File: src/rtl/fp8_pkg.sv
// Shared FP8 minifloat definitions: field layout, bias, decoder FSM states
// and field-extraction helpers.
package fp8_pkg;

    localparam int FP8_W      = 8;
    localparam int FP8_EXP_W  = 4;
    localparam int FP8_MANT_W = 3;
    localparam int FP8_BIAS   = 7;

    localparam logic [FP8_EXP_W-1:0] FP8_EXP_SPECIAL = 4'hF;

    typedef enum logic [1:0] {
        IDLE  = 2'd0,
        SHIFT = 2'd1,
        FIX   = 2'd2,
        OUT   = 2'd3
    } state_t;

    function automatic logic fp8_sign(input logic [FP8_W-1:0] fp);
        return fp[FP8_W-1];
    endfunction

    function automatic logic [FP8_EXP_W-1:0] fp8_exp(input logic [FP8_W-1:0] fp);
        return fp[FP8_W-2 -: FP8_EXP_W];
    endfunction

    function automatic logic [FP8_MANT_W-1:0] fp8_mant(input logic [FP8_W-1:0] fp);
        return fp[FP8_MANT_W-1:0];
    endfunction

endpackage

File: src/rtl/fp8_to_fixed_decoder.sv
// FP8 (1/4/3, bias 7) to signed fixed-point Q(INT_W).(FRAC_W) converter.
// Aligns the significand with a one-bit-per-clock shifter, then saturates,
// applies the sign and flags lost bits / overflow / NaN.
module fp8_to_fixed_decoder
    import fp8_pkg::*;
#(
    parameter int INT_W  = 8,
    parameter int FRAC_W = 8
) (
    input  logic                    clk,
    input  logic                    rst,
    input  logic                    in_valid,
    output logic                    in_ready,
    input  logic [FP8_W-1:0]        fp_in,
    output logic                    out_valid,
    input  logic                    out_ready,
    output logic [INT_W+FRAC_W-1:0] fx_out,
    output logic                    ovf,
    output logic                    inexact,
    output logic                    nan
);

    localparam int OUT_W     = INT_W + FRAC_W;
    localparam int CNT_W     = 8;
    localparam int MAX_RIGHT = 5;

    localparam logic [OUT_W-1:0] HALF_RANGE = {1'b1, {(OUT_W-1){1'b0}}};
    localparam logic [OUT_W-1:0] MOST_POS   = {1'b0, {(OUT_W-1){1'b1}}};

    state_t             state;
    logic [OUT_W-1:0]   acc;
    logic [CNT_W-1:0]   count;
    logic               dir_left;
    logic               sign_q;
    logic               sticky;
    logic               sat;
    logic               is_nan;

    logic [FP8_EXP_W-1:0]  in_exp;
    logic [FP8_EXP_W-1:0]  in_e_eff;
    logic [FP8_MANT_W:0]   in_sig;
    logic [CNT_W-1:0]      in_count;
    logic                  in_left;
    logic                  in_special;
    logic                  fix_over;
    int                    shift_amt;
    int                    shift_mag;

    assign in_ready = (state == IDLE);

    // Decode the incoming word into significand, shift direction and step count.
    always_comb begin
        // NOTE: every always_comb output gets a default first so no path can infer a latch.
        in_exp     = fp8_exp(fp_in);
        in_sig     = {in_exp != '0, fp8_mant(fp_in)};
        in_e_eff   = (in_exp != '0) ? in_exp : FP8_EXP_W'(1);
        in_special = (in_exp == FP8_EXP_SPECIAL);
        shift_amt  = int'(in_e_eff) - (FP8_BIAS + FP8_MANT_W) + FRAC_W;
        shift_mag  = shift_amt;
        if (shift_amt < 0) begin
            shift_mag = (-shift_amt > MAX_RIGHT) ? MAX_RIGHT : -shift_amt;
        end
        in_left  = (shift_amt > 0);
        in_count = CNT_W'(shift_mag);
    end

    // Magnitude exceeds the representable range for the latched sign.
    always_comb begin
        fix_over = (!sign_q && (acc >= HALF_RANGE)) || (sign_q && (acc > HALF_RANGE));
    end

    // Conversion FSM with accumulator/counter datapath and registered outputs.
    always_ff @(posedge clk) begin
        // NOTE: sequential state uses non-blocking assignments so every register samples pre-edge values.
        if (rst) begin
            state     <= IDLE;
            acc       <= '0;
            count     <= '0;
            dir_left  <= 1'b0;
            sign_q    <= 1'b0;
            sticky    <= 1'b0;
            sat       <= 1'b0;
            is_nan    <= 1'b0;
            out_valid <= 1'b0;
            fx_out    <= '0;
            ovf       <= 1'b0;
            inexact   <= 1'b0;
            nan       <= 1'b0;
        end else begin
            case (state)
                IDLE: begin
                    if (in_valid) begin
                        sign_q   <= fp8_sign(fp_in);
                        acc      <= OUT_W'(in_sig);
                        count    <= in_count;
                        dir_left <= in_left;
                        sticky   <= 1'b0;
                        sat      <= in_special && (fp8_mant(fp_in) == '0);
                        is_nan   <= in_special && (fp8_mant(fp_in) != '0);
                        state    <= (in_special || (in_count == '0)) ? FIX : SHIFT;
                    end
                end
                SHIFT: begin
                    if (dir_left && acc[OUT_W-1]) begin
                        // Another left step would drop the top bit: saturate now.
                        sat   <= 1'b1;
                        state <= FIX;
                    end else begin
                        if (dir_left) begin
                            acc <= acc << 1;
                        end else begin
                            acc    <= acc >> 1;
                            sticky <= sticky | acc[0];
                        end
                        count <= count - CNT_W'(1);
                        if (count == CNT_W'(1)) begin
                            state <= FIX;
                        end
                    end
                end
                FIX: begin
                    out_valid <= 1'b1;
                    state     <= OUT;
                    if (is_nan) begin
                        fx_out  <= '0;
                        ovf     <= 1'b0;
                        inexact <= 1'b0;
                        nan     <= 1'b1;
                    end else if (sat || fix_over) begin
                        fx_out  <= sign_q ? HALF_RANGE : MOST_POS;
                        ovf     <= 1'b1;
                        inexact <= 1'b0;
                        nan     <= 1'b0;
                    end else begin
                        fx_out  <= sign_q ? (~acc + OUT_W'(1)) : acc;
                        ovf     <= 1'b0;
                        inexact <= sticky;
                        nan     <= 1'b0;
                    end
                end
                OUT: begin
                    if (out_ready) begin
                        out_valid <= 1'b0;
                        state     <= IDLE;
                    end
                end
                default: state <= IDLE;
            endcase
        end
    end

endmodule
File: config.mk
export PLATFORM = ihp-sg13g2
export DESIGN_NAME = fp8_to_fixed_decoder
export DESIGN_NICKNAME = d
export VERILOG_FILES = /design/src/rtl/fp8_pkg.sv /design/src/rtl/fp8_to_fixed_decoder.sv
export SDC_FILE = /design/constraint.sdc
export NUM_CORES = 1
export LEC_CHECK = 0
export BUFFER_PORTS_ARGS = -buffer_cell sg13g2_buf_4
export CELL_PAD_IN_SITES_DETAIL_PLACEMENT = 1
export CELL_PAD_IN_SITES_GLOBAL_PLACEMENT = 2
export CORE_ASPECT_RATIO = 2
export CORE_UTILIZATION = 36
export CTS_BUF_LIST = sg13g2_buf_4
export CTS_CLUSTER_SIZE = 7
export DETAILED_ROUTE_END_ITERATION = 8
export PLACE_DENSITY = 0.78
export SLEW_MARGIN = 20
export SYNTH_ARGS = -nofsm -noshare
export SYNTH_HDL_FRONTEND = slang
export SYNTH_SLANG_ARGS = --single-unit
File: constraint.sdc
create_clock -name clk -period 1.25 [get_ports clk]
set_input_delay 0.25 -clock clk [delete_from_list [all_inputs] [get_ports clk]]
set_output_delay 0.25 -clock clk [all_outputs]
set_load 0.005 [all_outputs]
[Word level (Yosys, flattened, before mapping)]
Cells that the tools add are included.
Word-level totals
  flip-flop bits (word level): 51
  input bits: 12
  output and inout bits: 21
  word-level logic and storage cells: 92
Operators by class
  add/subtract/negate cells: 5
  $lt $le $gt $ge: 5
  equality and inequality tests: 11
  multiplexer cells: 34
  bitwise operators: 2
  reduce and logical (&&, ||, !) cells: 22
Operators by type and width (count)
  $mux W16: 7
  $gt A32 B4 Y1 const B: 1
  $mux W8: 4
  $neg A6 Y32: 1
  $pmux W16 S2: 1
  $add A16 B1 Y16 const B: 1
  $ge A16 B16 Y1 const B: 1
  $gt A16 B16 Y1 const B: 1
  $not A16 Y16: 1
  $pmux W8 S2: 1
  $mux W1: 11
  $mux W2: 5
  $ne A2 B2 Y1 const B: 5
  $reduce_and A3 Y1: 3
  $eq A8 B1 Y1 const B: 1
  $logic_not A8 Y1: 1
  $pmux W2 S4: 1
  $sub A8 B1 Y8 const B: 1
  $add A5 B5 Y6 const B: 1
  $gt A6 B1 Y1 const B: 1
  $lt A6 B1 Y1 const B: 1
  $pmux W1 S2: 3
  $logic_and A1 B1 Y1: 5
  $sub A4 B4 Y5 const B: 1
  15 further kinds: 20

[Logic depth before layout (Yosys ltp)]
Gate-level depths: netlist (run 1).
  depth in word-level cells: 13
  gate-level depth with buffers: 7
  gate-level depth less buffers: 5

[Least setup slack after synthesis (run 1)]
OpenSTA, ideal clock, no wires.
  path kind: flip-flop to flip-flop
  start: reg acc[0]
  end: reg fx_out[4]
  library setup time: 0.138 ns
  data arrival time: 1.168 ns
  slack: -0.056 ns
  cell stages (with the launch flop): 8
  path buffers: 2
  clock period less this slack: 1.306 ns
  path through: dfrbpq_1 buf_8 nor4_2 nand4_1 o21ai_1 buf_4 o21ai_1 a221oi_1
Between the ends
  word-level cells in the longest chain between the ends: 6
  elaborated cells between the ends (all ways): 11
  those cells by class: 1 x add/sub; 2 x order compare; 3 x mux; 1 x bitwise; 4 x reduce/logical
RTL lines
  start: declaration: line fp8_to_fixed_decoder.sv:31  | logic [OUT_W-1:0] acc;
  start signal: assignment: line fp8_to_fixed_decoder.sv:94  | acc <= OUT_W'(in_sig);
  start signal: assignment: line fp8_to_fixed_decoder.sv:110  | acc <= acc << 1;
  start signal: assignment: line fp8_to_fixed_decoder.sv:112  | acc <= acc >> 1;
  $ge A16 B16 Y1 / $gt A16 B16 Y1 (equally long branches): line fp8_to_fixed_decoder.sv:69  | fix_over = (!sign_q && (acc >= HALF_RANGE)) || (sign_q && (acc > HALF_RANGE));
  $logic_and A1 B1 Y1: line fp8_to_fixed_decoder.sv:69
  $logic_or A1 B1 Y1: line fp8_to_fixed_decoder.sv:69
  $logic_or A1 B1 Y1: line fp8_to_fixed_decoder.sv:129  | end else if (sat || fix_over) begin
  $mux W16 *: line fp8_to_fixed_decoder.sv:129
  $mux W16 *: line fp8_to_fixed_decoder.sv:124  | if (is_nan) begin
  end signal: assignment: line fp8_to_fixed_decoder.sv:130  | fx_out <= sign_q ? HALF_RANGE : MOST_POS;
  end signal: assignment: line fp8_to_fixed_decoder.sv:135  | fx_out <= sign_q ? (~acc + OUT_W'(1)) : acc;
  end: declaration: line fp8_to_fixed_decoder.sv:17  | output logic [INT_W+FRAC_W-1:0] fx_out,
Every way passes the cells marked *; elsewhere a longest branch is shown, timed or not.
A chain may end at the register's enable or synchronous reset.

[Worst setup path in the final report (run 1)]
  start: reg acc[2]
  end: reg fx_out[5]
Same word-level chain as after synthesis.

==> results of run 1 <==
==> layer usage <==
metal	share of wire	wire length, µm	vias to the layer above
Metal4	0.084	1160	2
Metal3	0.32	4420	116
Metal1	-	-	1612
Metal5	0.0024	33	-
Metal2	0.59	8200	1425
==> kinds of logic (layout without fill, tap and decap cells) <==
logic type / after synthesis / after routing / share of synthesized area
buffers and inverters: 36 / 142 / 0.0482
XOR/XNOR: 9 / 9 / 0.0235
other: 1 / 51 / 0.00130
AND/OR/NAND/NOR: 163 / 163 / 0.259
flip-flops: 51 / 51 / 0.449
AO/OA/AOI/OAI: 92 / 92 / 0.170
multiplexers: 15 / 15 / 0.0492
==> where the power goes <==
group          total, mW  internal (mW)  switching, mW
clock network      0.677          0.283          0.394
logic              0.954          0.430          0.524
registers           2.40           2.34         0.0525
==> worst paths after layout <==
check / start / end / slack, ps / cells after the start
max: acc[2] / fx_out[5] / -60 / 6
min reg2reg: sticky / sticky / 300 / 2
max reg2reg: acc[2] / fx_out[5] / -60 / 6
min: rst / nan / 170 / 2
==> layout make-up <==
type	count	area, µm²	area share
clock inverter	7	38.1	0.00539
sequential	51	2510	0.355
multi-input combinational	279	2830	0.400
inverter	11	59.9	0.00847
tie	51	370	0.0524
timing repair buffer	115	1130	0.160
clock buffer	9	131	0.0185
==> per-stage QoR <==
stage	hold slack (ps)	std cells
floorplan	264	417
global placement	281	497
detailed placement	291	497
CTS	146	517
global route	148	523
finish	171	523
==> state kept, by name, indices dropped and copies added, names as in the netlist <==
signal     count
is_nan         1
inexact        1
sticky         1
ovf            1
state          2
count          8
nan            1
fx_out        16
acc           16
sat            1
dir_left       1
out_valid      1
sign_q         1
==> synth_stat cells, types with 10 or more instances <==
library cell,instances,area (µm²)
a221oi_1,10,145
o21ai_1,26,236
nor2_1,43,312
nand2_1,32,232
nand3_1,13,118
dfrbpq_1,51,2500
nor3_1,18,163
a22oi_1,19,206
inv_1,11,59.9
a21oi_1,30,272
buf_1,21,152
mux2_1,14,254
==> worst reg2reg max path: stages (launching register included) <==
cell	delay, ps
dfrbpq_2	200
nor4_2	220
nand4_1	190
o21ai_1	180
buf_4	170
o21ai_1	70
a221oi_1	130
==> layout by cell type (no fill, tap or decap), types with 5 or more instances in the layout <==
| cell type | instances |
|---|---|
| buf_1 | 66 |
| tiehi | 51 |
| dfrbpq_1 | 46 |
| nor2_1 | 42 |
| buf_4 | 42 |
| nand2_1 | 32 |
| a21oi_1 | 30 |
| o21ai_1 | 26 |
| a22oi_1 | 19 |
| inv_1 | 18 |
| nor3_1 | 18 |
| mux2_1 | 14 |
| buf_2 | 14 |
| nand3_1 | 13 |
| a221oi_1 | 10 |
| nand2b_1 | 8 |
| nor2b_1 | 8 |
| xnor2_1 | 8 |
| and2_1 | 7 |
| or3_1 | 7 |
| a21o_1 | 7 |
| nor4_1 | 6 |
| nand4_1 | 5 |
| dfrbpq_2 | 5 |
==> repair_timing <==
| action | in CTS | in global routing |
|---|---|---|
| hold buffers | 0 | 0 |
| setup buffers | 4 | 8 |
| setup endpoints to repair | 8 | 26 |
| pin swaps | 4 | 18 |
| cloned | 0 | 0 |
| resized for setup | 3 | 5 |
==> results.py, run 1 <==
metrics = {
    "cts": {
        "cts_made_buffers": 9,
        "ctsRootBufferMaster": "buf_4",
        "cts_num_sinks": 51,
        "insertion_delay_ps": 240,
        "clkSlewWorstSetupHoldPaths_ps": 60,
        "cts.htree.levels": 3,
        "cts.path.max_buffers": 2,
        "cts_tree": "done",
    },
    "layout": {
        "antennaDiodeCount": 0,
        "final_layout_size_suffix_gt1_frac": 0.138,
        "fillers": 1123,
        "nNetsFinal": 530,
        "final_area_um2": 7070,
        "final_util": 0.465,
        "syn_to_final_growth_pct": 27.0,
    },
    "sta": {
        "finalSetupTns_ps": -197,
        "grt_setup_unrepaired": "true",
        "fin_crit_ps": 1310,
        "max_clock_freq_mhz": 765,
        "clock_skew_ps": 8.23,
        "maxSlewViolCount": 0,
        "setup_viol": 10,
        "tightest_slew_ps": 212,
        "max-slew-margin-rel": 0.915,
        "fanout_violations": 0,
        "post-route-period-util": 1.05,
        "worst_slack_ps": -56.6,
        "hold_viol_final": 0,
    },
    "place": {
        "placed_area_um2": 6770,
        "place_congestion": 0.491,
        "place_ws_ps": -13.9,
        "dp_hpwl_um": 11200,
        "numPortBuffers": 32,
    },
    "synth": {
        "ys_ff_latch": 51,
        "ys_warn_count": 1,
        "synth_area_um2": 5570,
        "avgSynthCellArea_um2": 15.2,
        "seq_area_frac_synth": 0.449,
        "ys_types": 33,
        "synthCells": 367,
        "synth_ff_type": "dfrbpq_1",
    },
    "global_route": {
        "grt-ovfl-total": 0,
        "grt_max_degree": 9,
        "use_metal4": 0,
        "grt_use_metal3": 0.0810,
        "grt_usage": 0.0753,
        "busiest_layer": "Metal2",
        "antenna_found_initial": 0,
        "first_global_vias": 3086,
        "grt_pass1_wl_um": 21600,
        "grt_util_metal2": 0.242,
    },
    "setup_path": {
        "critical-path-top-delay-family": "simple AND/OR/NAND/NOR gates",
        "crit_top_cell": "o21ai_1",
        "setup.worst_path.class": "flop to flop",
        "start_kind": "flop",
        "cpPeakStageDelay_ps": 220,
        "path_cells": "nor4_2 -> nand4_1 -> o21ai_1 -> buf_4 -> o21ai_1 -> a221oi_1",
        "cp.arrival_ps": 1400,
        "crit_buf_inv": 1,
        "critPathCaptureType": "flop",
        "path_max_fanout": 8,
        "cp_data_required_time_ps": 1350,
        "worst_path_max_delay_cell": "nor4_2",
    },
    "drt": {
        "dr.pass1.iters": 4,
        "drt_first_iter_violations": 172,
        "route.antenna.remaining_nets": 0,
        "wire_per_inst_um": 26.4,
        "routed_wl_um": 13800,
        "routed_via_density": 6.03,
        "drc": 0,
        "vias": 3155,
    },
    "hold_path": {
        "hp-class": "primary input to flop",
    },
    "floorplanning": {
        "rows": 46,
        "start_util": 0.366,
        "die_w_um": 123,
        "dieHeight_um": 211,
        "fp.coreArea_um2": 15200,
        "die_area_um2": 25900,
        "io_pins": 33,
        "nWellTaps": 0,
    },
    "power": {
        "total_power_mw": 4.03,
        "ir_drop_uv": 4770,
        "leakagePower_nw": 487,
        "power.density_nw_per_um2": 570,
    },
    "run_status": {
        "status": "finished with violations",
        "violations": "negative setup slack",
    },
    "run": {
        "drv_cap": 0,
    },
}
(Power assumes the default switching activity.)
==> inputs of run 2 (changes only) <==
--- a/constraint.sdc
+++ b/constraint.sdc
@@ -3,2 +3,2 @@
 set_output_delay 0.25 -clock clk [all_outputs]
-set_load 0.005 [all_outputs]
+set_load 0.05 [all_outputs]
==> run 2 against run 1 <==
The flow now finishes without violations. Critical endpoint is now fx_out[1]. Worst hold slack gained 4.5 ps. Via count shrank 1.4%. Non-clock buffer count shrank 4. Critical path type unchanged. Wire length shrank 1.7%. Flip-flop and latch count is the same. Clock power is essentially flat. Clock skew shrank 0.67 ps. Utilization grew 0.16 points. First-iteration DRC count grew 2.9%.
==> results.py, run 2 (synthesized netlist as in run 1, its figures left out) <==
metrics = {
    "cts": {
        "hold_buffers": 0,
        "cts_made_buffers": 9,
        "clkSlewWorstSetupHoldPaths_ps": 50,
        "cts_num_sinks": 51,
        "cts.path.max_buffers": 2,
        "cts.htree.levels": 3,
        "cts_tree": "done",
        "insertion_delay_ps": 240,
        "ctsRootBufferMaster": "buf_4",
    },
    "sta": {
        "worst_slack_ps": 10.9,
        "maxSlewViolCount": 0,
        "tightest_slew_ps": 287,
        "fanout_violations": 0,
        "post-route-period-util": 0.991,
        "clock_skew_ps": 7.56,
        "whs_ps": 176,
        "grt_setup_unrepaired": "true",
        "max-slew-margin-rel": 0.885,
        "fin_crit_ps": 1240,
        "hold_viol_final": 0,
        "setup_viol": 0,
        "max_clock_freq_mhz": 807,
        "finalSetupTns_ps": 0,
    },
    "global_route": {
        "grt_usage": 0.0743,
        "grt-ovfl-total": 0,
        "first_global_vias": 3126,
        "antenna_found_initial": 0,
        "grt_max_degree": 9,
        "grt_pass1_wl_um": 21400,
    },
    "floorplanning": {
        "die_area_um2": 25900,
        "start_util": 0.366,
        "nWellTaps": 0,
        "dieHeight_um": 211,
        "io_pins": 33,
        "die_w_um": 123,
        "rows": 46,
        "fp.coreArea_um2": 15200,
    },
    "place": {
        "place_ws_ps": -12.1,
        "place_congestion": 0.492,
        "dp_hpwl_um": 11200,
        "placed_area_um2": 6800,
        "numPortBuffers": 32,
    },
    "setup_path": {
        "crit_path_start": "acc[2]",
        "cpPeakStageDelay_ps": 200,
        "critPathCaptureType": "flop",
        "setup.worst_path.class": "flop to flop",
        "r2r_cells": 7,
        "r2r_end": "fx_out[1]",
        "start_kind": "flop",
        "cp.depth": 7,
        "endpoint": "fx_out[1]",
        "worst_path_max_delay_cell": "dfrbpq_2",
        "path_max_fanout": 8,
        "crit_buf_inv": 2,
        "path_cells": "nor4_2 -> buf_2 -> nand4_1 -> o21ai_1 -> buf_4 -> nand2_2 -> a221oi_1",
        "reg2reg_slack_ps": 10,
        "critical-path-top-delay-family": "simple AND/OR/NAND/NOR gates",
        "cp.arrival_ps": 1340,
        "r2r_start": "acc[2]",
        "cp_data_required_time_ps": 1350,
    },
    "run_status": {
        "status": "finished clean",
    },
    "drt": {
        "drt_first_iter_violations": 177,
        "vias": 3110,
        "routed_wl_um": 13600,
        "route.antenna.remaining_nets": 0,
        "wire_per_inst_um": 26.1,
        "routed_via_density": 5.99,
        "route.metal4.wl_um": 670,
        "dr.pass1.iters": 4,
        "drc": 0,
        "routedLengthmetal2_um": 8410,
        "wl_metal3_um": 4490,
    },
    "layout": {
        "layout_commonest_cell": "buf_1",
        "largestRegisters": "acc: 16 flops, fx_out: 16 flops, count: 8 flops",
        "fillers": 1135,
        "final_area_um2": 7090,
        "antennaDiodeCount": 0,
        "syn_to_final_growth_pct": 27.4,
        "mostFrequentLayoutCells": "buf_1 (59), tiehi (51), dfrbpq_1 (48), buf_4 (44), nor2_1 (41)",
        "final_layout_size_suffix_gt1_frac": 0.152,
        "nNetsFinal": 526,
    },
    "power": {
        "leakagePower_nw": 484,
        "power.density_nw_per_um2": 575,
        "ir_drop_uv": 5780,
    },
    "hold_path": {
        "hp-class": "primary input to flop",
        "hp-start": "fp_in[7]",
    },
    "run": {
        "drv_cap": 0,
    },
}
[run 2: cell count changes in the layout (fill, tap and decap cells not counted), moves of 2 or more]
cell,change
buf_1,-7
buf_4,+2
dfrbpq_2,-2
nand2_2,+3
dfrbpq_1,+2
nand2_1,-3
[run 2: how the worst min path moves through the flow]
stage,end,slack (ps),cells past startpoint
2_1_floorplan,sticky,260,2
3_3_place_gp,fx_out[13],280,2
4_1_cts,sign_q,160,3
3_5_place_dp,fx_out[11],280,2
5_1_grt,sign_q,150,3
6_report,sign_q,180,3
[run 2: worst min-delay path, stage by stage]
cell and delay [ps]:
buf_4 60, nand2_1 30, a21oi_1 50
[run 2: report_power, final]
part	switching [mW]	total (mW)	internal, mW
sequential	0.0567	2.40	2.34
clock	0.390	0.674	0.283
combinational	0.566	1.01	0.439
total	1.01	4.08	3.07
[run 2: repair_timing]
item | 4_1_cts | 5_1_grt
pin swaps | 3 | 10
resized for setup | 1 | 10
setup buffers | 4 | 3
cloned | 0 | 0
setup endpoints to repair | 7 | 36
[run 2: layer usage]
layer / share of wire / GRT usage
Metal2: 0.62 / 0.224
Metal3: 0.33 / 0.0874
Metal4: 0.049 / 0.00452
Metal5: 0 / 0
[run 2: final cells by class]
| type | count | area (µm²) | share of cell area |
|---|---|---|---|
| clock buffer | 9 | 131 | 0.0184 |
| clock inverter | 7 | 38.1 | 0.00537 |
| inverter | 11 | 59.9 | 0.00844 |
| multi-input combinational | 279 | 2860 | 0.403 |
| sequential | 51 | 2500 | 0.353 |
| tie | 51 | 370 | 0.0522 |
| timing repair buffer | 111 | 1130 | 0.160 |
[run 2: metrics by stage]
step	power (mW)	std cells	utilization
detailed placement	3.39	496	0.448
global route	4.28	519	0.467
finish	4.08	519	0.467
CTS	4.07	516	0.461
floorplan	3.04	417	-
global placement	3.36	496	0.448
==> inputs of run 3 (changes only) <==
ABC_AREA = 1   (was unset)
CORE_UTILIZATION = 35   (was 36)
==> run 3 against run 2 <==
The run now ends with negative setup slack unresolved. Utilization grew 0.45 points. Power grew 6.1%. Area after synthesis shrank 0.49%. Register-to-register slack lost 410 ps. Global-route usage shrank 0.39 points. Final cell count grew 8.9%. Clock power shrank 1%. Flip-flop and latch count is the same. Wire length shrank 4.3%. Sequential share of layout area shrank 0.74 points. First-iteration DRC count grew 12%. Critical path type unchanged.
==> results.py, run 3 <==
metrics = {
    "sta": {
        "setup_viol": 18,
        "tightest_slew_ps": 274,
        "hold_viol_final": 0,
        "finalSetupTns_ps": -6530,
        "whs_ps": 162,
        "max_clock_freq_mhz": 606,
        "grt_setup_unrepaired": "true",
        "max-slew-margin-rel": 0.891,
        "post-route-period-util": 1.32,
        "worst_slack_ps": -400,
        "clock_skew_ps": 11.3,
        "maxSlewViolCount": 0,
        "fin_crit_ps": 1650,
        "fanout_violations": 0,
    },
    "drt": {
        "routed_via_density": 5.31,
        "route.metal4.wl_um": 855,
        "routed_wl_um": 13000,
        "routedLengthmetal2_um": 8010,
        "drt_first_iter_violations": 198,
        "wl_metal3_um": 4120,
        "route.antenna.remaining_nets": 0,
        "vias": 2999,
        "drc": 0,
        "wire_per_inst_um": 23.0,
        "dr.pass1.iters": 4,
    },
    "place": {
        "numPortBuffers": 32,
        "placed_area_um2": 6880,
        "place_congestion": 0.490,
        "dp_hpwl_um": 10500,
    },
    "setup_path": {
        "crit_buf_inv": 1,
        "setup.worst_path.class": "flop to flop",
        "path_max_fanout": 5,
        "path_cells": "nor2_2 -> nand3_1 -> nor3_2 -> nand3_1 -> nor3_2 -> nand3_1 -> nor3_2 -> nand3_1 -> nand2_2 -> buf_1 -> nand2_2 -> nand2_1 -> nand2_2 -> a21oi_2",
        "cp.arrival_ps": 1760,
        "cp_data_required_time_ps": 1360,
        "crit_top_cell": "nand3_1",
        "cpPeakStageDelay_ps": 190,
        "start_kind": "flop",
        "critical-path-top-delay-family": "simple AND/OR/NAND/NOR gates",
        "worst_path_max_delay_cell": "dfrbpq_2",
        "critPathCaptureType": "flop",
    },
    "global_route": {
        "first_global_vias": 3061,
        "grt-ovfl-total": 0,
        "grt_pass1_wl_um": 20300,
        "grt_max_degree": 9,
        "grt_usage": 0.0703,
        "antenna_found_initial": 0,
    },
    "cts": {
        "cts.path.max_buffers": 2,
        "cts_num_sinks": 51,
        "ctsRootBufferMaster": "buf_4",
        "insertion_delay_ps": 240,
        "cts_tree": "done",
        "clkSlewWorstSetupHoldPaths_ps": 50,
        "hold_buffers": 0,
        "cts_made_buffers": 9,
        "cts.htree.levels": 3,
    },
    "synth": {
        "synthCells": 398,
        "synth_ff_type": "dfrbpq_1",
        "synth_area_leaders": "dfrbpq_1 (45%), nand2_1 (12%), a21oi_1 (7.5%), nand2_2 (5.5%), nor2_1 (3.9%)",
        "avgSynthCellArea_um2": 13.9,
        "seq_area_frac_synth": 0.451,
        "yosysTopAreaCellShare": 0.451,
        "ys_types": 26,
        "ys_warn_count": 1,
        "synth_most_common_cell": "nand2_1",
        "synth_top_cell_by_area": "dfrbpq_1",
        "yosys-top-cells-count": "nand2_1 (90), dfrbpq_1 (51), a21oi_1 (46)",
        "synth_area_um2": 5540,
        "ys_ff_latch": 51,
    },
    "floorplanning": {
        "die_w_um": 124,
        "start_util": 0.361,
        "fp.coreArea_um2": 15400,
        "io_pins": 33,
        "rows": 46,
        "nWellTaps": 0,
        "dieHeight_um": 213,
        "die_area_um2": 26400,
    },
    "run_status": {
        "violations": "negative setup slack",
        "status": "finished with violations",
    },
    "layout": {
        "layout_commonest_cell": "nand2_1",
        "mostFrequentLayoutCells": "nand2_1 (79), buf_1 (69), tiehi (51), dfrbpq_1 (49), buf_4 (45)",
        "final_layout_size_suffix_gt1_frac": 0.223,
        "largestRegisters": "acc: 16 flops, fx_out: 16 flops, count: 8 flops",
        "final_area_um2": 7240,
        "antennaDiodeCount": 0,
        "syn_to_final_growth_pct": 30.7,
        "nNetsFinal": 572,
    },
    "power": {
        "p_sw_frac": 0.274,
        "ir_drop_uv": 9790,
        "leakagePower_nw": 481,
        "power.share.clock": 0.154,
        "p_seq_frac": 0.562,
        "p_int_mw": 3.14,
        "power.density_nw_per_um2": 598,
        "power_frac_comb": 0.284,
        "p_switching_mw": 1.18,
    },
    "run": {
        "drv_cap": 0,
    },
    "hold_path": {
        "hp-class": "primary input to flop",
    },
}
-- run 3: cell types whose count changed in the layout (fill, tap and decap cells not counted), sizes merged, moves of 8 or more --
| cell | previous run | this run |
|---|---|---|
| nand2 | 32 | 118 |
| inv | 18 | 46 |
| a21oi | 30 | 55 |
| a22oi | 19 | 2 |
| mux2 | 15 | 0 |
| nor2 | 43 | 32 |
| and2 | 8 | 0 |
-- run 3: per-layer routing --
metal   track usage  vias up  share of wire
Metal5            0        -              0
Metal4      0.00661        0          0.066
Metal3       0.0759       73           0.32
Metal2        0.219     1301           0.62
Metal1            -     1625              -
-- run 3: power groups by stage --
stage	sequential, mW	clock, mW	combinational (mW)
2_1_floorplan	2.51	0	0.656
3_3_place_gp	2.46	0	1.12
3_5_place_dp	2.46	0	1.14
4_1_cts	2.43	0.704	1.21
5_1_grt	2.44	0.756	1.38
6_report	2.43	0.667	1.23
-- run 3: repair_timing --
item | 4_1_cts | 5_1_grt
gates resized for setup | 8 | 14
gates cloned | 0 | 0
pin swaps | 1 | 2
setup buffers | 14 | 2
endpoints found under the setup margin | 18 | 35
-- run 3: final cells by class --
class / count / area (µm²)
clock inverters: 7 / 38.1
flip-flops and latches: 51 / 2500
fillers: 1162 / 8120
tie cells: 51 / 370
multi-input cells: 290 / 2750
clock buffers: 9 / 131
repair buffers: 118 / 1230
inverters: 39 / 218
-- run 3: cell families after synthesis --
logic type | after synthesis | share of synthesized area
AND/OR/NAND/NOR | 195 | 0.297
buffers and inverters | 56 | 0.0668
AO/OA/AOI/OAI | 81 | 0.147
XOR/XNOR | 14 | 0.0367
other | 1 | 0.00131
flip-flops | 51 | 0.451
-- run 3: final timing paths --
path | start | endpoint | slack (ps) | cells past startpoint
worst max-delay path | acc[0] | fx_out[11] | -400 | 14
worst min-delay path | rst | count[1] | 160 | 2
worst max register to register | acc[0] | fx_out[11] | -400 | 14
worst min register to register | sticky | sticky | 300 | 2
-- run 3: metrics by stage --
stage	cells	setup slack (ps)	util	power (mW)
floorplan	448	-263	-	3.17
global placement	536	-328	0.448	3.58
detailed placement	536	-404	0.448	3.60
CTS	565	-364	0.467	4.34
global route	565	-550	0.471	4.57
finish	565	-400	0.471	4.33
